<file path="src/rtl/timer_unit.sv">
// Memory-mapped countdown timer with one-shot and auto-reload modes.
// Raises a maskable level interrupt when the count expires.
module timer_unit #(
  parameter int COUNT_W = 32
) (
  input  logic        clk,
  input  logic        reset_n,
  input  logic [31:0] Addr,
  input  logic        WE,
  input  logic [31:0] Din,
  output logic [31:0] Dout,
  output logic        IRQ
);

  typedef enum logic [1:0] {
    IDLE = 2'd0,
    LOAD = 2'd1,
    CNT  = 2'd2,
    INT  = 2'd3
  } state_e;

  localparam logic [COUNT_W-1:0] ONE = COUNT_W'(1);

  state_e             state_q;
  logic [3:0]         ctrl_q;
  logic [COUNT_W-1:0] preset_q;
  logic [COUNT_W-1:0] count_q;
  logic               irq_q;

  logic [1:0] off;
  logic       en;
  logic       reload;
  logic       wr_ctrl;
  logic       wr_preset;
  logic       unused_bits;

  assign off       = Addr[3:2];
  assign en        = ctrl_q[0];
  assign reload    = (ctrl_q[2:1] == 2'b01);
  assign wr_ctrl   = WE && (off == 2'd0);
  assign wr_preset = WE && (off == 2'd1);

  // Only Addr[3:2] is decoded; upper Din bits may be dropped.
  assign unused_bits = ^{Addr[31:4], Addr[1:0], Din};

  // Countdown FSM; software writes are applied last so they win.
  always_ff @(posedge clk or negedge reset_n) begin
    if (!reset_n) begin
      state_q  <= IDLE;
      ctrl_q   <= 4'd0;
      preset_q <= '0;
      count_q  <= '0;
      irq_q    <= 1'b0;
    end else begin
      unique case (state_q)
        IDLE: begin
          if (en) state_q <= LOAD;
        end
        LOAD: begin
          count_q <= preset_q;
          irq_q   <= 1'b0;
          state_q <= CNT;
        end
        CNT: begin
          if (!en) begin
            state_q <= IDLE;
          end else if (count_q > ONE) begin
            count_q <= count_q - ONE;
          end else begin
            count_q <= '0;
            irq_q   <= 1'b1;
            state_q <= INT;
          end
        end
        INT: begin
          if (reload) irq_q <= 1'b0;
          else        ctrl_q[0] <= 1'b0;
          state_q <= IDLE;
        end
        default: state_q <= IDLE;
      endcase

      if (wr_ctrl) begin
        ctrl_q <= Din[3:0];
        irq_q  <= 1'b0;
      end
      if (wr_preset) preset_q <= Din[COUNT_W-1:0];
    end
  end

  // Zero-latency read mux, narrow registers zero-extended.
  always_comb begin
    Dout = '0;
    unique case (off)
      2'd0:    Dout[3:0] = ctrl_q;
      2'd1:    Dout[COUNT_W-1:0] = preset_q;
      2'd2:    Dout[COUNT_W-1:0] = count_q;
      default: Dout = '0;
    endcase
  end

  assign IRQ = ctrl_q[3] & irq_q;

endmodule
</file>
<file path="config.mk">
export PLATFORM = asap7
export DESIGN_NAME = timer_unit
export DESIGN_NICKNAME = d
export VERILOG_FILES = /design/src/rtl/timer_unit.sv
export SDC_FILE = /design/constraint.sdc
export NUM_CORES = 1
export LEC_CHECK = 0
export BUFFER_PORTS_ARGS = -buffer_cell BUFx2_ASAP7_75t_R
export CAP_MARGIN = 20
export CORE_UTILIZATION = 60
export CORNER = TC
export DETAILED_ROUTE_END_ITERATION = 12
export PLACE_DENSITY = 0.91
export SYNTH_ARGS = -nofsm -noshare
export SYNTH_HDL_FRONTEND = slang
export SYNTH_SLANG_ARGS = --single-unit
export TNS_END_PERCENT = 20
</file>
<file path="constraint.sdc">
# times in ps, capacitances in fF
create_clock -name clk -period 710 [get_ports clk]
set_clock_uncertainty 10 [all_clocks]
set_input_delay 106.5 -clock clk [delete_from_list [all_inputs] [get_ports clk]]
set_output_delay 106.5 -clock clk [all_outputs]
set_load 1 [all_outputs]
</file>
<file path="asap7_excerpts/config.mk">
# Excerpt of asap7/config.mk
# A value set with ?= is a default, which the design's own settings replace.
export DONT_USE_CELLS          = *x1p*_ASAP7* *xp*_ASAP7*
export DONT_USE_CELLS          += SDF* ICG*
export IO_PLACER_H             ?= M4
export IO_PLACER_V             ?= M5
export PLACE_DENSITY ?= 0.60
export MIN_ROUTING_LAYER       ?= M2
export MIN_CLK_ROUTING_LAYER   ?= M4
export MAX_ROUTING_LAYER       ?= M7
</file>
<file path="asap7_excerpts/tech.lef">
# Excerpt of asap7/lef/asap7_tech_1x_201209.lef
LAYER M2
  TYPE ROUTING ;
  DIRECTION HORIZONTAL ;
  WIDTH 0.018 ;
  PITCH 0.045 0.036 ;
END M2
LAYER M3
  TYPE ROUTING ;
  DIRECTION VERTICAL ;
  PITCH 0.036 ;
  WIDTH 0.018 ;
END M3
LAYER M4
  TYPE ROUTING ;
  DIRECTION HORIZONTAL ;
  PITCH 0.048 ;
  WIDTH 0.024 ;
END M4
LAYER M5
  TYPE ROUTING ;
  DIRECTION VERTICAL ;
  PITCH 0.048 ;
  WIDTH 0.024 ;
END M5
LAYER M6
  TYPE ROUTING ;
  DIRECTION HORIZONTAL ;
  PITCH 0.064 ;
  WIDTH 0.032 ;
END M6
LAYER M7
  TYPE ROUTING ;
  DIRECTION VERTICAL ;
  PITCH 0.064 ;
  WIDTH 0.032 ;
  TYPE ROUTING ;
  DIRECTION VERTICAL ;
END M7
# Excerpt of asap7/lef/asap7sc7p5t_28_R_1x_220121a.lef
SITE asap7sc7p5t
  CLASS CORE ;
  SIZE 0.054 BY 0.270 ;
END asap7sc7p5t
</file>
<file path="asap7_excerpts/setRC.tcl">
# Excerpt of asap7/setRC.tcl
# Resistance in kohm and capacitance in fF, per um of wire. Final timing uses extracted values instead.
set_layer_rc -layer M2 -resistance 4.62311E-02 -capacitance 1.84542E-01
set_layer_rc -layer M3 -resistance 3.63251E-02 -capacitance 1.53955E-01
set_layer_rc -layer M4 -resistance 2.03083E-02 -capacitance 1.89434E-01
set_layer_rc -layer M5 -resistance 1.93005E-02 -capacitance 1.71593E-01
set_layer_rc -layer M6 -resistance 1.18619E-02 -capacitance 1.76146E-01
set_layer_rc -layer M7 -resistance 1.25311E-02 -capacitance 1.47030E-01
set_wire_rc -signal -resistance 3.23151E-02 -capacitance 1.73323E-01
set_wire_rc -clock -resistance 5.13971E-02 -capacitance 1.44549E-01
</file>
<file path="asap7_excerpts/cells.lib">
/* An excerpt, not the whole library; the values are those that the flow read. Cells: for some kinds
   of gate, the type with the most total area after synthesis (run 1). Some cells of the worst setup
   path after synthesis (run 1) are included. Some of that path's arcs have their delay table, in
   full. Of an arc's conditions, only those that set its delay on the path are kept. Units and
   nominal conditions, the same in each file, are given once. Everything else is left out. */
/* asap7/lib/NLDM/asap7sc7p5t_AO_RVT_TT_nldm_211120.lib.gz */
library (asap7sc7p5t_AO_RVT_TT_nldm_211120) {
  delay_model : table_lookup;
  capacitive_load_unit (1,ff);
  leakage_power_unit : "1pW";
  time_unit : "1ps";
  voltage_unit : "1V";
  input_threshold_pct_fall : 50;
  input_threshold_pct_rise : 50;
  nom_temperature : 25;
  nom_voltage : 0.7;
  output_threshold_pct_fall : 50;
  output_threshold_pct_rise : 50;
  slew_lower_threshold_pct_fall : 10;
  slew_lower_threshold_pct_rise : 10;
  slew_upper_threshold_pct_fall : 90;
  slew_upper_threshold_pct_rise : 90;
  operating_conditions (PVT_0P7V_25C) {
    process : 1;
    temperature : 25;
    voltage : 0.7;
  }
  cell (AO21x1_ASAP7_75t_R) {
    area : 0.08748;
    leakage_power () {
      value : 121.333;
    }
    pin (Y) {
      direction : output;
      function : "(A1 * A2) + (B)";
      max_capacitance : 46.08;
    }
    pin (A1) {
      direction : input;
      capacitance : 0.556025;
    }
    pin (A2) {
      direction : input;
      capacitance : 0.57002;
    }
    pin (B) {
      direction : input;
      capacitance : 0.570737;
    }
  }
}
/* asap7/lib/NLDM/asap7sc7p5t_INVBUF_RVT_TT_nldm_220122.lib.gz */
library (asap7sc7p5t_INVBUF_RVT_TT_nldm_211120) {
  lu_table_template (delay_template_7x7_x1) {
    variable_1 : input_net_transition;
    variable_2 : total_output_net_capacitance;
  }
  cell (BUFx2_ASAP7_75t_R) {
    area : 0.0729;
    pin (Y) {
      direction : output;
      function : "A";
      max_capacitance : 92.16;
      timing () {
        related_pin : "A";
        timing_sense : positive_unate;
        timing_type : combinational;
        cell_rise (delay_template_7x7_x1) {
          index_1 ("5, 10, 20, 40, 80, 160, 320");
          index_2 ("1.44, 2.88, 5.76, 11.52, 23.04, 46.08, 92.16");
          values ( \
            "17.1391, 20.4947, 26.5415, 38.1179, 60.9729, 106.576, 197.685", \
            "18.9382, 22.2233, 28.3809, 39.8884, 62.7182, 108.327, 199.436", \
            "22.2077, 25.515, 31.5351, 43.0399, 65.9169, 111.526, 202.637", \
            "27.6291, 31.04, 37.1229, 48.6769, 71.4952, 117.088, 208.215", \
            "34.9755, 38.488, 44.615, 56.2311, 79.1033, 124.755, 215.846", \
            "44.65, 48.4698, 54.6971, 66.3408, 89.2373, 135.164, 226.117", \
            "56.8816, 61.3067, 67.9985, 79.7046, 102.412, 148.057, 239.265" \
          );
        }
      }
    }
    pin (A) {
      direction : input;
      capacitance : 0.534279;
    }
  }
  cell (INVx1_ASAP7_75t_R) {
    area : 0.04374;
    pin (Y) {
      direction : output;
      function : "!A";
      max_capacitance : 46.08;
      timing () {
        related_pin : "A";
        timing_sense : negative_unate;
        timing_type : combinational;
        cell_fall (delay_template_7x7_x1) {
          index_1 ("5, 10, 20, 40, 80, 160, 320");
          index_2 ("0.72, 1.44, 2.88, 5.76, 11.52, 23.04, 46.08");
          values ( \
            "6.00518, 8.39622, 13.0781, 22.4237, 41.1426, 78.379, 153.031", \
            "7.71302, 10.1596, 14.8368, 24.1492, 42.761, 80.0613, 154.617", \
            "10.1061, 13.3743, 18.4017, 27.697, 46.399, 83.5346, 158.105", \
            "13.269, 17.8226, 24.5832, 35.049, 53.655, 90.7296, 165.181", \
            "17.3575, 23.7179, 33.1966, 47.1425, 68.0362, 105.158, 179.514", \
            "22.5185, 31.2389, 44.3655, 63.7283, 92.1292, 134.491, 208.906", \
            "28.6074, 40.4989, 58.5851, 85.3283, 124.678, 182.428, 267.697" \
          );
        }
      }
    }
    pin (A) {
      direction : input;
      capacitance : 0.619928;
    }
  }
}
/* asap7/lib/NLDM/asap7sc7p5t_OA_RVT_TT_nldm_211120.lib.gz */
library (asap7sc7p5t_OA_RVT_TT_nldm_211120) {
  lu_table_template (delay_template_7x7_x1) {
    variable_1 : input_net_transition;
    variable_2 : total_output_net_capacitance;
  }
  cell (OAI22x1_ASAP7_75t_R) {
    area : 0.1458;
    leakage_power () {
      value : 175.944;
    }
    pin (Y) {
      direction : output;
      function : "(!A1 * !A2) + (!B1 * !B2)";
      max_capacitance : 46.08;
      timing () {
        related_pin : "B1";
        timing_sense : negative_unate;
        timing_type : combinational;
        when : "(A1 * !A2 * !B2)";
        cell_fall (delay_template_7x7_x1) {
          index_1 ("5, 10, 20, 40, 80, 160, 320");
          index_2 ("0.72, 1.44, 2.88, 5.76, 11.52, 23.04, 46.08");
          values ( \
            "9.54848, 11.6454, 15.7789, 23.9866, 40.3477, 73.0189, 138.312", \
            "10.8173, 12.9132, 17.0659, 25.2932, 41.6208, 74.2981, 139.589", \
            "13.0415, 15.303, 19.5193, 27.7515, 44.1322, 76.8019, 142.104", \
            "16.3299, 19.0165, 23.8149, 32.6107, 49.0406, 81.4176, 147.059", \
            "20.9664, 24.4418, 30.3392, 40.6418, 58.6346, 91.2048, 156.36", \
            "26.7238, 31.4043, 39.4439, 52.5018, 74.2232, 110.385, 175.735", \
            "33.6665, 39.9175, 50.9769, 68.5763, 96.4773, 140.88, 214.286" \
          );
        }
      }
    }
    pin (A1) {
      direction : input;
      capacitance : 1.07027;
    }
    pin (A2) {
      direction : input;
      capacitance : 1.2082;
    }
    pin (B1) {
      direction : input;
      capacitance : 0.978748;
    }
    pin (B2) {
      direction : input;
      capacitance : 1.12179;
    }
  }
}
/* asap7/lib/NLDM/asap7sc7p5t_SEQ_RVT_TT_nldm_220123.lib */
library (asap7sc7p5t_SEQ_RVT_TT_nldm_220123) {
  cell (DFFASRHQNx1_ASAP7_75t_R) {
    area : 0.37908;
    leakage_power () {
      value : 288.555;
    }
    pin (QN) {
      direction : output;
      function : "IQN";
      max_capacitance : 46.08;
    }
    pin (CLK) {
      direction : input;
      capacitance : 0.462899;
    }
    pin (D) {
      direction : input;
      capacitance : 0.561679;
    }
    pin (RESETN) {
      direction : input;
      capacitance : 0.73979;
    }
    pin (SETN) {
      direction : input;
      capacitance : 1.07945;
    }
    ff (IQN,IQNN) {
      clear : "!SETN";
      clocked_on : "CLK";
      next_state : "!D";
      preset : "!RESETN";
    }
  }
}
/* asap7/lib/NLDM/asap7sc7p5t_SIMPLE_RVT_TT_nldm_211120.lib.gz */
library (asap7sc7p5t_SIMPLE_RVT_TT_nldm_211120) {
  cell (AND3x1_ASAP7_75t_R) {
    area : 0.08748;
    leakage_power () {
      value : 100.76;
    }
    pin (Y) {
      direction : output;
      function : "(A * B * C)";
      max_capacitance : 46.08;
    }
    pin (A) {
      direction : input;
      capacitance : 0.589755;
    }
    pin (B) {
      direction : input;
      capacitance : 0.553015;
    }
    pin (C) {
      direction : input;
      capacitance : 0.55229;
    }
  }
  cell (NOR2x1_ASAP7_75t_R) {
    area : 0.08748;
    leakage_power () {
      value : 82.0628;
    }
    pin (Y) {
      direction : output;
      function : "(!A * !B)";
      max_capacitance : 46.08;
    }
    pin (A) {
      direction : input;
      capacitance : 1.00136;
    }
    pin (B) {
      direction : input;
      capacitance : 1.01718;
    }
  }
}
</file>
; Word-level counts from Yosys, hierarchy flattened
; Cells that the tools add are included.
[op_classes]
add_sub_neg = 1
n_lt_le_gt_ge = 1
n_eq_ne = 13
n_mux = 17
bitwise_logic = 1
n_reduce_logical = 11
[ops]
columns = cell, count
row1 = 32-bit 2-to-1 mux, 2
row2 = 32-bit case mux with 2 select lines, 1
row3 = 28-bit case mux with 2 select lines, 1
row4 = "32-bit by 1-bit greater-than comparator with 1-bit output, second input constant", 1
row5 = "32-bit by 1-bit subtractor with 32-bit output, second input constant", 1
row6 = "3-bit != test, second input constant", 4
row7 = 4-bit case mux with 3 select lines, 1
row8 = 2-bit case mux with 4 select lines, 1
row9 = 1-bit 2-to-1 mux, 7
row10 = "2-bit by 1-bit == test with 1-bit output, second input constant", 3
row11 = "2-bit == test, second input constant", 3
row12 = 2-bit 2-to-1 mux, 3
row13 = 2-bit AND reduction, 3
row14 = 2-bit zero test, 2
row15 = "2-bit != test, second input constant", 2
row16 = 4-bit AND reduction, 1
row17 = 2-bit nonzero test, 2
row18 = 4-bit nonzero test, 1
row19 = 1-bit case mux with 3 select lines, 1
row20 = 1-bit logical AND, 2
row21 = "2-bit by 1-bit != test with 1-bit output, second input constant", 1
row22 = 1-bit AND, 1
[word_totals]
regBits = 71
input_bits = 67

; Logic depth before layout (Yosys ltp)
; Gate-level depths: netlist (run 1).
[depth]
depth_word = 5
mapped_depth = 7
mapped_depth_nobuf = 6

; Least setup slack after synthesis (run 1)
; OpenSTA, ideal clock, no wires.
[synth_timing]
path_kind = input-to-output
from = input port Addr[2]
to = output port Dout[11]
t_arrival_ps = 271.1
required_ps = 593.5
path_slack_ps = 322.4
cell_stages = 5
n_path_buf = 2
cell_sequence = BUFx2 INVx1 NAND2x1 BUFx2 OAI22x1
[synth_between]
elab_chain_cells = 2
word_cells_on_any_way = 3
classes_between = eq/ne (2) / mux (1)
[synth_lines]
columns = item, line
row1 = start: declaration, 8  ; input logic [31:0] Addr,
row2 = 2-bit == test or 2-bit by 1-bit == test with 1-bit output (tied branches), 94  ; unique case (off)
row3 = 28-bit case mux with 2 select lines *, 94
row4 = end: declaration, 11  ; output logic [31:0] Dout,
; Mark *: on every way between the ends. The rest lies on a longest branch, timed or not.

; Worst setup path after layout (run 1)
[layout_timing]
from = register state_q[0]
to = register count_q[5]
[layout_between]
elab_chain_cells = 3
word_cells_on_any_way = 6
classes_between = eq/ne (3) / mux (1) / reduce/logical (2)
[layout_lines]
columns = item, line
row1 = start: declaration, 24  ; state_e state_q;
row2 = start signal: assignment, 49  ; state_q <= IDLE;
row3 = start signal: assignment, 57  ; if (en) state_q <= LOAD;
row4 = start signal: assignment, 62  ; state_q <= CNT;
row5 = 2-bit == test or 2-bit by 1-bit == test with 1-bit output (tied branches), 55  ; unique case (state_q)
row6 = 2-bit != test (no line) or 2-bit nonzero test (tied branches), n/a
row7 = 2-bit AND reduction (no line), n/a
row8 = end signal: assignment, 60  ; count_q <= preset_q;
row9 = end signal: assignment, 68  ; count_q <= count_q - ONE;
row10 = end: declaration, 27  ; logic [COUNT_W-1:0] count_q;
; Parallel ways exist; a longest one is shown, timed or not.
; A chain may end at the register's enable or synchronous reset.

; Cells and area after synthesis (run 1), for the excerpt's cell types
[synth_cell_usage]
columns = lib_cell, count, area_um2
row1 = DFFASRHQNx1, 71, 26.915
row2 = OAI22x1, 55, 8.019
row3 = AO21x1, 56, 4.899
row4 = NOR2x1, 37, 3.237
row5 = AND3x1, 24, 2.100
row6 = BUFx2, 27, 1.968
row7 = INVx1, 25, 1.094
row8 = other types (26), 160, 18.050
row9 = total, 455, 66.281

; Cell delays on the worst setup path before layout (run 1)
; OpenSTA, ideal clock, no wires.
[synth_launch]
path_kind = input-to-output
input_arrival_ps = 106.5
[synth_arcs]
columns = lib_cell, pins, edges, in_slew_ps, load_cap_fF, arc_delay_ps, out_arrival_ps
row1 = BUFx2, A -> Y, rise -> rise, 0.0, 7.28, 27.8, 134.3
row2 = INVx1, A -> Y, rise -> fall, 35.4, 1.54, 17.3, 151.5
row3 = NAND2x1, A -> Y, fall -> rise, 18.9, 8.89, 48.0, 199.6
row4 = BUFx2, A -> Y, rise -> rise, 84.5, 9.77, 53.3, 252.9
row5 = OAI22x1, B1 -> Y, rise -> fall, 47.3, 1.00, 18.3, 271.1
[synth_path_end]
t_arrival_ps = 271.1
required_ps = 593.5
path_slack_ps = 322.4

==> results of run 1 <==
worst register-to-register path: stages (launching register included):
cell         delay, ps
DFFASRHQNx1        100
INVx1               45
NAND2x1             51
AND2x2              83
INVx1               99
BUFx3               55
OA22x2              35
NAND3x1             14
routing by layer:
metal / global-route usage / vias to the layer above
M7: 0 / -
M6: 0 / 0
M5: 0.03231 / 2
M4: 0.02813 / 52
M3: 0.2325 / 384
M2: 0.2623 / 2690
M1: - / 1826
cells in the mapped netlist, types with 4 or more instances:
master / count / area share
OAI21x1: 9 / 0.016
NAND3x1: 4 / 0.0097
AOI21x1: 6 / 0.011
BUFx2: 27 / 0.030
AO21x1: 56 / 0.074
AND4x1: 17 / 0.026
INVx1: 25 / 0.016
OAI22x1: 55 / 0.12
NAND2x1: 17 / 0.022
AND2x2: 20 / 0.026
DFFASRHQNx1: 71 / 0.41
OR3x1: 7 / 0.0092
BUFx3: 9 / 0.012
OA211x2: 4 / 0.0070
OA22x2: 16 / 0.035
OA21x2: 20 / 0.031
AND3x1: 24 / 0.032
NOR2x1: 37 / 0.049
state kept, by name (all words and copies together) (netlist names):
register	count
count_q	32
ctrl_q	4
irq_q	1
preset_q	32
state_q	2
area by class of cell:
type | instances | area [µm²]
clock buffer | 14 | 1.356
tap | 76 | 2.216
inverter | 25 | 1.094
timing repair buffer | 74 | 5.584
multi-input combinational | 317 | 34.80
fill | 550 | 32.27
clock inverter | 2 | 0.1458
sequential | 71 | 26.91
tie | 71 | 3.106
kinds of logic (layout without fill, tap and decap cells):
family | Yosys count | after routing | synth area share
XOR/XNOR | 2 | 2 | 0.004839
other | 1 | 71 | 0.0006599
AND/OR/NAND/NOR | 138 | 138 | 0.1975
buffers and inverters | 66 | 115 | 0.06819
flip-flops | 71 | 71 | 0.4061
AO/OA/AOI/OAI | 177 | 177 | 0.3227
final timing paths:
kind	from	endpoint	slack (ps)	depth (start not counted)
worst max-delay path	state_q[0]$_DFFE_PN0P_	count_q[5]$_DFFE_PN0P_	199	7
worst min-delay path	reset_n	preset_q[19]$_DFFE_PN0P_	15	1
worst max register to register	state_q[0]$_DFFE_PN0P_	count_q[5]$_DFFE_PN0P_	199	7
worst min register to register	count_q[3]$_DFFE_PN0P_	count_q[3]$_DFFE_PN0P_	54	1
max in group asynchronous	reset_n	count_q[27]$_DFFE_PN0P_	548	2
min in group clk	Din[8]	preset_q[8]$_DFFE_PN0P_	45	2
report_power, final:
group | internal (mW) | switching, mW
clock network | 0.0318 | 0.0413
registers | 0.157 | 0.0691
logic | 0.121 | 0.131
==> flow_metrics.tcl, run 1 <==
set metrics [dict create \
    netlist-cell-type-count 33 \
    die-area_um2 156.5 \
    fin_setup_tns_ps 0 \
    fin_util 0.6998 \
    layout_common_cells "BUFx2 (80), DFFASRHQNx1 (71), TIEHIx1 (71), AO21x1 (56), OAI22x1 (55)" \
    p_total_uw 551.5 \
    synth_area_um2 66.28 \
    cts.clk_slew.worst_paths_ps 34 \
    worstPathRequired_ps 746 \
    root_buffer "BUFx2" \
    drive_gt1_frac 0.2840 \
    initialDrtViolationCount 172 \
    period_share 0.7201 \
    max_slew_margin 0.1853 \
    worst_slack_ps 198.7 \
    leakagePower_nw 47.50 \
    finalHoldWorstSlack_ps 14.70 \
    fp.dieW_um 12.51 \
    route.m4.wl_um 170 \
    crit_fanout 23 \
    wirelength_mm 1.400 \
    crit_path_top_delay_cell "DFFASRHQNx1" \
    async_flop_share 1.000 \
    clockBufferDepth 2 \
    wl_m2_um 464 \
    crit_chain "INVx1, NAND2x1, AND2x2, INVx1, BUFx3, OA22x2, NAND3x1" \
    syn_to_final_growth_pct 13.48 \
    crit_path_start_kind "register" \
    core_um2 107.5 \
    ant_nets 0 \
    finalSetupViolations 0 \
    final_common_cell "BUFx2" \
    grt_pass1_wl_mm 2.281 \
    grt_max_degree 70 \
    yosys_warnings 1 \
    fin_nets 636 \
    die_h_um 12.51 \
    cp-end-kind "register" \
    start_util 0.6167 \
    peakVddDrop_uv 2705 \
    syn_avg_cell_area_um2 0.1457 \
    postPlaceCellArea_um2 73.72 \
    ys_seq_area_frac 0.4061 \
    grt_pass1_vias 4704 \
    clock_latency_ps 65 \
    hold_viol_final 0 \
    io_buffers 69 \
    cts_inserted_buffers 9 \
    power_density_nw_per_um2 7332 \
    outcome "completed" \
    firstDrtPassIters 4 \
    maxCapViolCount 0 \
    track_usage 0.1134 \
    wl_m3_um 724 \
    dp.cells 634 \
    finalInstanceArea_um2 75.22 \
    num_vias 4954 \
    tritoncts "done" \
    ys.flop_type "DFFASRHQNx1" \
    finalMaxSlewViolations 0 \
    drc 0 \
    critPathTopFamily "buffers and inverters" \
    critPathMaxStageDelay_ps 100 \
    period_needed_ps 511.3 \
    worst_pin_slew_ps 260.7 \
    worstSetupPathType "register to register" \
    cts_setup_buffers 0 \
    critPathMostFrequentCell "INVx1" \
    grt-ovfl-total 0 \
    cp.arrival_ps 547 \
    io_pins 100 \
    stdcell_count 650 \
    synth-seq-cells 71 \
    postCtsResizedCells 0 \
    min_path_type "primary input to async pin" \
    pre_cts_ws_ps 215.5 \
    cts.sinks 71 \
    htree_levels 3 \
    diodes 0 \
    gp_congestion 0.5851 \
    via_per_inst 7.622 \
    path_buf_inv 3 \
    fmaxAchievable_mhz 1956 \
    wl_per_cell_um 2.154 \
    rows 38 \
    holdBufCountCts 0 \
    rsz0062_at_grt "false" \
    syn_inst 455 \
    hpwl_um 968.6 \
]
(Power assumes the default switching activity.)
==> inputs of run 2 (changes only) <==
Settings changed: CORE_UTILIZATION 60 to 57, PLACE_DENSITY 0.91 to 0.88.
Clock period 710 ps to 515 ps, I/O delays scaled along.
==> flow_metrics.tcl, run 2 (synthesis gave the netlist of run 1 again) <==
set metrics [dict create \
    gp_congestion 0.5807 \
    min_path_type "primary input to register" \
    reg2regPathDepth 5 \
    stdcell_count 656 \
    p_switching_uw 330.2 \
    die_h_um 12.78 \
    maxCapViolCount 0 \
    holdBufCountCts 0 \
    r2r_setup_slack_ps 113 \
    rsz0062_at_grt "false" \
    firstDrtPassIters 4 \
    r2r_end "count_q[15]$_DFFE_PN0P_" \
    final_common_cell "BUFx2" \
    reg_top3 "count_q (32), preset_q (32), ctrl_q (4)" \
    diodes 0 \
    period_share 0.7805 \
    syn_to_final_growth_pct 14.12 \
    period_needed_ps 402.0 \
    drc 0 \
    layout_common_cells "BUFx2 (74), DFFASRHQNx1 (71), TIEHIx1 (71), AO21x1 (56), OAI22x1 (55)" \
    clockBufferDepth 2 \
    fmaxAchievable_mhz 2488 \
    p_sw_frac 0.4297 \
    cts_inserted_buffers 9 \
    hold_viol_final 0 \
    via_per_inst 7.654 \
    grt_pass1_wl_mm 2.310 \
    clock_latency_ps 64 \
    fp.dieW_um 12.78 \
    core_um2 113.2 \
    start_util 0.5858 \
    tritoncts "done" \
    reg2reg_from "count_q[4]$_DFFE_PN0P_" \
    grt_pass1_vias 4768 \
    num-fill-cells 587 \
    hp-start "Din[19]" \
    leakagePower_nw 47.98 \
    grt-ovfl-total 0 \
    max_slew_margin 0.3685 \
    hold-path-cell-count 2 \
    hpwl_mm 1.007 \
    p_comb_frac 0.452 \
    io_buffers 69 \
    crit_fanout 50 \
    wl_per_cell_um 2.159 \
    initialDrtViolationCount 187 \
    worst_pin_slew_ps 202.1 \
    power_density_nw_per_um2 10160 \
    clkPwrFrac 0.141 \
    fin_setup_tns_ps 0 \
    cp.arrival_ps 448 \
    grt_max_degree 51 \
    root_buffer "BUFx4" \
    finalMaxSlewViolations 0 \
    io_pins 100 \
    rows 39 \
    drive_gt1_frac 0.2889 \
    cts.clk_slew.worst_paths_ps 22 \
    min_to "preset_q[19]$_DFFE_PN0P_" \
    peakVddDrop_uv 4363 \
    fin_nets 640 \
    outcome "completed" \
    die-area_um2 163.4 \
    htree_levels 3 \
    worstSetupPathType "register to register" \
    worstPathRequired_ps 561 \
    ant_nets 0 \
    internal-power_uw 438.2 \
    postCtsResizedCells 0 \
    cts_setup_buffers 0 \
    cts.sinks 71 \
    cp-end-kind "register" \
    wirelength_mm 1.416 \
    dp.cells 640 \
    num_vias 5021 \
    finalSetupViolations 0 \
    track_usage 0.1083 \
    crit_path_start_kind "register" \
    power_frac_seq 0.407 \
    fin_util 0.6685 \
]
run 2: worst max-delay path by stage:
stage | from | slack, ps | to | cells after the start
2_1_floorplan | Addr[2] | 186 | Dout[11] | 5
3_3_place_gp | state_q[0]$_DFFE_PN0P_ | 127 | count_q[30]$_DFFE_PN0P_ | 7
3_5_place_dp | state_q[0]$_DFFE_PN0P_ | 124 | count_q[30]$_DFFE_PN0P_ | 7
4_1_cts | state_q[0]$_DFFE_PN0P_ | 126 | count_q[5]$_DFFE_PN0P_ | 7
5_1_grt | count_q[4]$_DFFE_PN0P_ | 109 | count_q[12]$_DFFE_PN0P_ | 5
6_report | count_q[4]$_DFFE_PN0P_ | 113 | count_q[15]$_DFFE_PN0P_ | 5
run 2: cell type report:
| type | instances | area (µm²) | area share |
|---|---|---|---|
| multi-input cells | 317 | 34.80 | 0.4601 |
| flip-flops and latches | 71 | 26.91 | 0.3558 |
| repair buffers | 78 | 5.817 | 0.07691 |
| tie cells | 71 | 3.106 | 0.04106 |
| well taps | 78 | 2.274 | 0.03007 |
| clock buffers | 16 | 1.633 | 0.02159 |
| inverters | 25 | 1.094 | 0.01446 |
run 2: routing by layer:
layer | GRT usage | vias up | wire, µm
M6 | 0 | 0 | 0
M5 | 0.03010 | 0 | 41
M3 | 0.2250 | 415 | 729
M1 | - | 1834 | -
M4 | 0.03303 | 53 | 167
M2 | 0.2425 | 2719 | 477
M7 | 0 | - | 0
run 2: stage by stage:
step	hold WS [ps]	setup WS, ps	instance area [µm²]	total power [mW]
6_report	21.29	113.0	75.64	0.7684
5_1_grt	17.26	108.5	75.64	0.7942
4_1_cts	21.09	126.1	75.64	0.7650
3_5_place_dp	54.53	123.8	74.01	0.6592
3_3_place_gp	54.03	127.4	74.01	0.6500
2_1_floorplan	46.09	185.9	69.34	0.6211
run 2: power by group through the flow:
stage,sequential (mW),combinational (mW),clock (mW)
detailed placement,0.314,0.345,0
floorplan,0.277,0.344,0
global route,0.317,0.363,0.115
global placement,0.312,0.338,0
CTS,0.311,0.346,0.108
finish,0.313,0.348,0.108
run 2: critical path, cell delays in order, from the launching register on:
cell and delay [ps]:
DFFASRHQNx1 87, AND4x2 64, AND4x1 45, AO31x2 99, OA31x2 63, OAI22x1 12
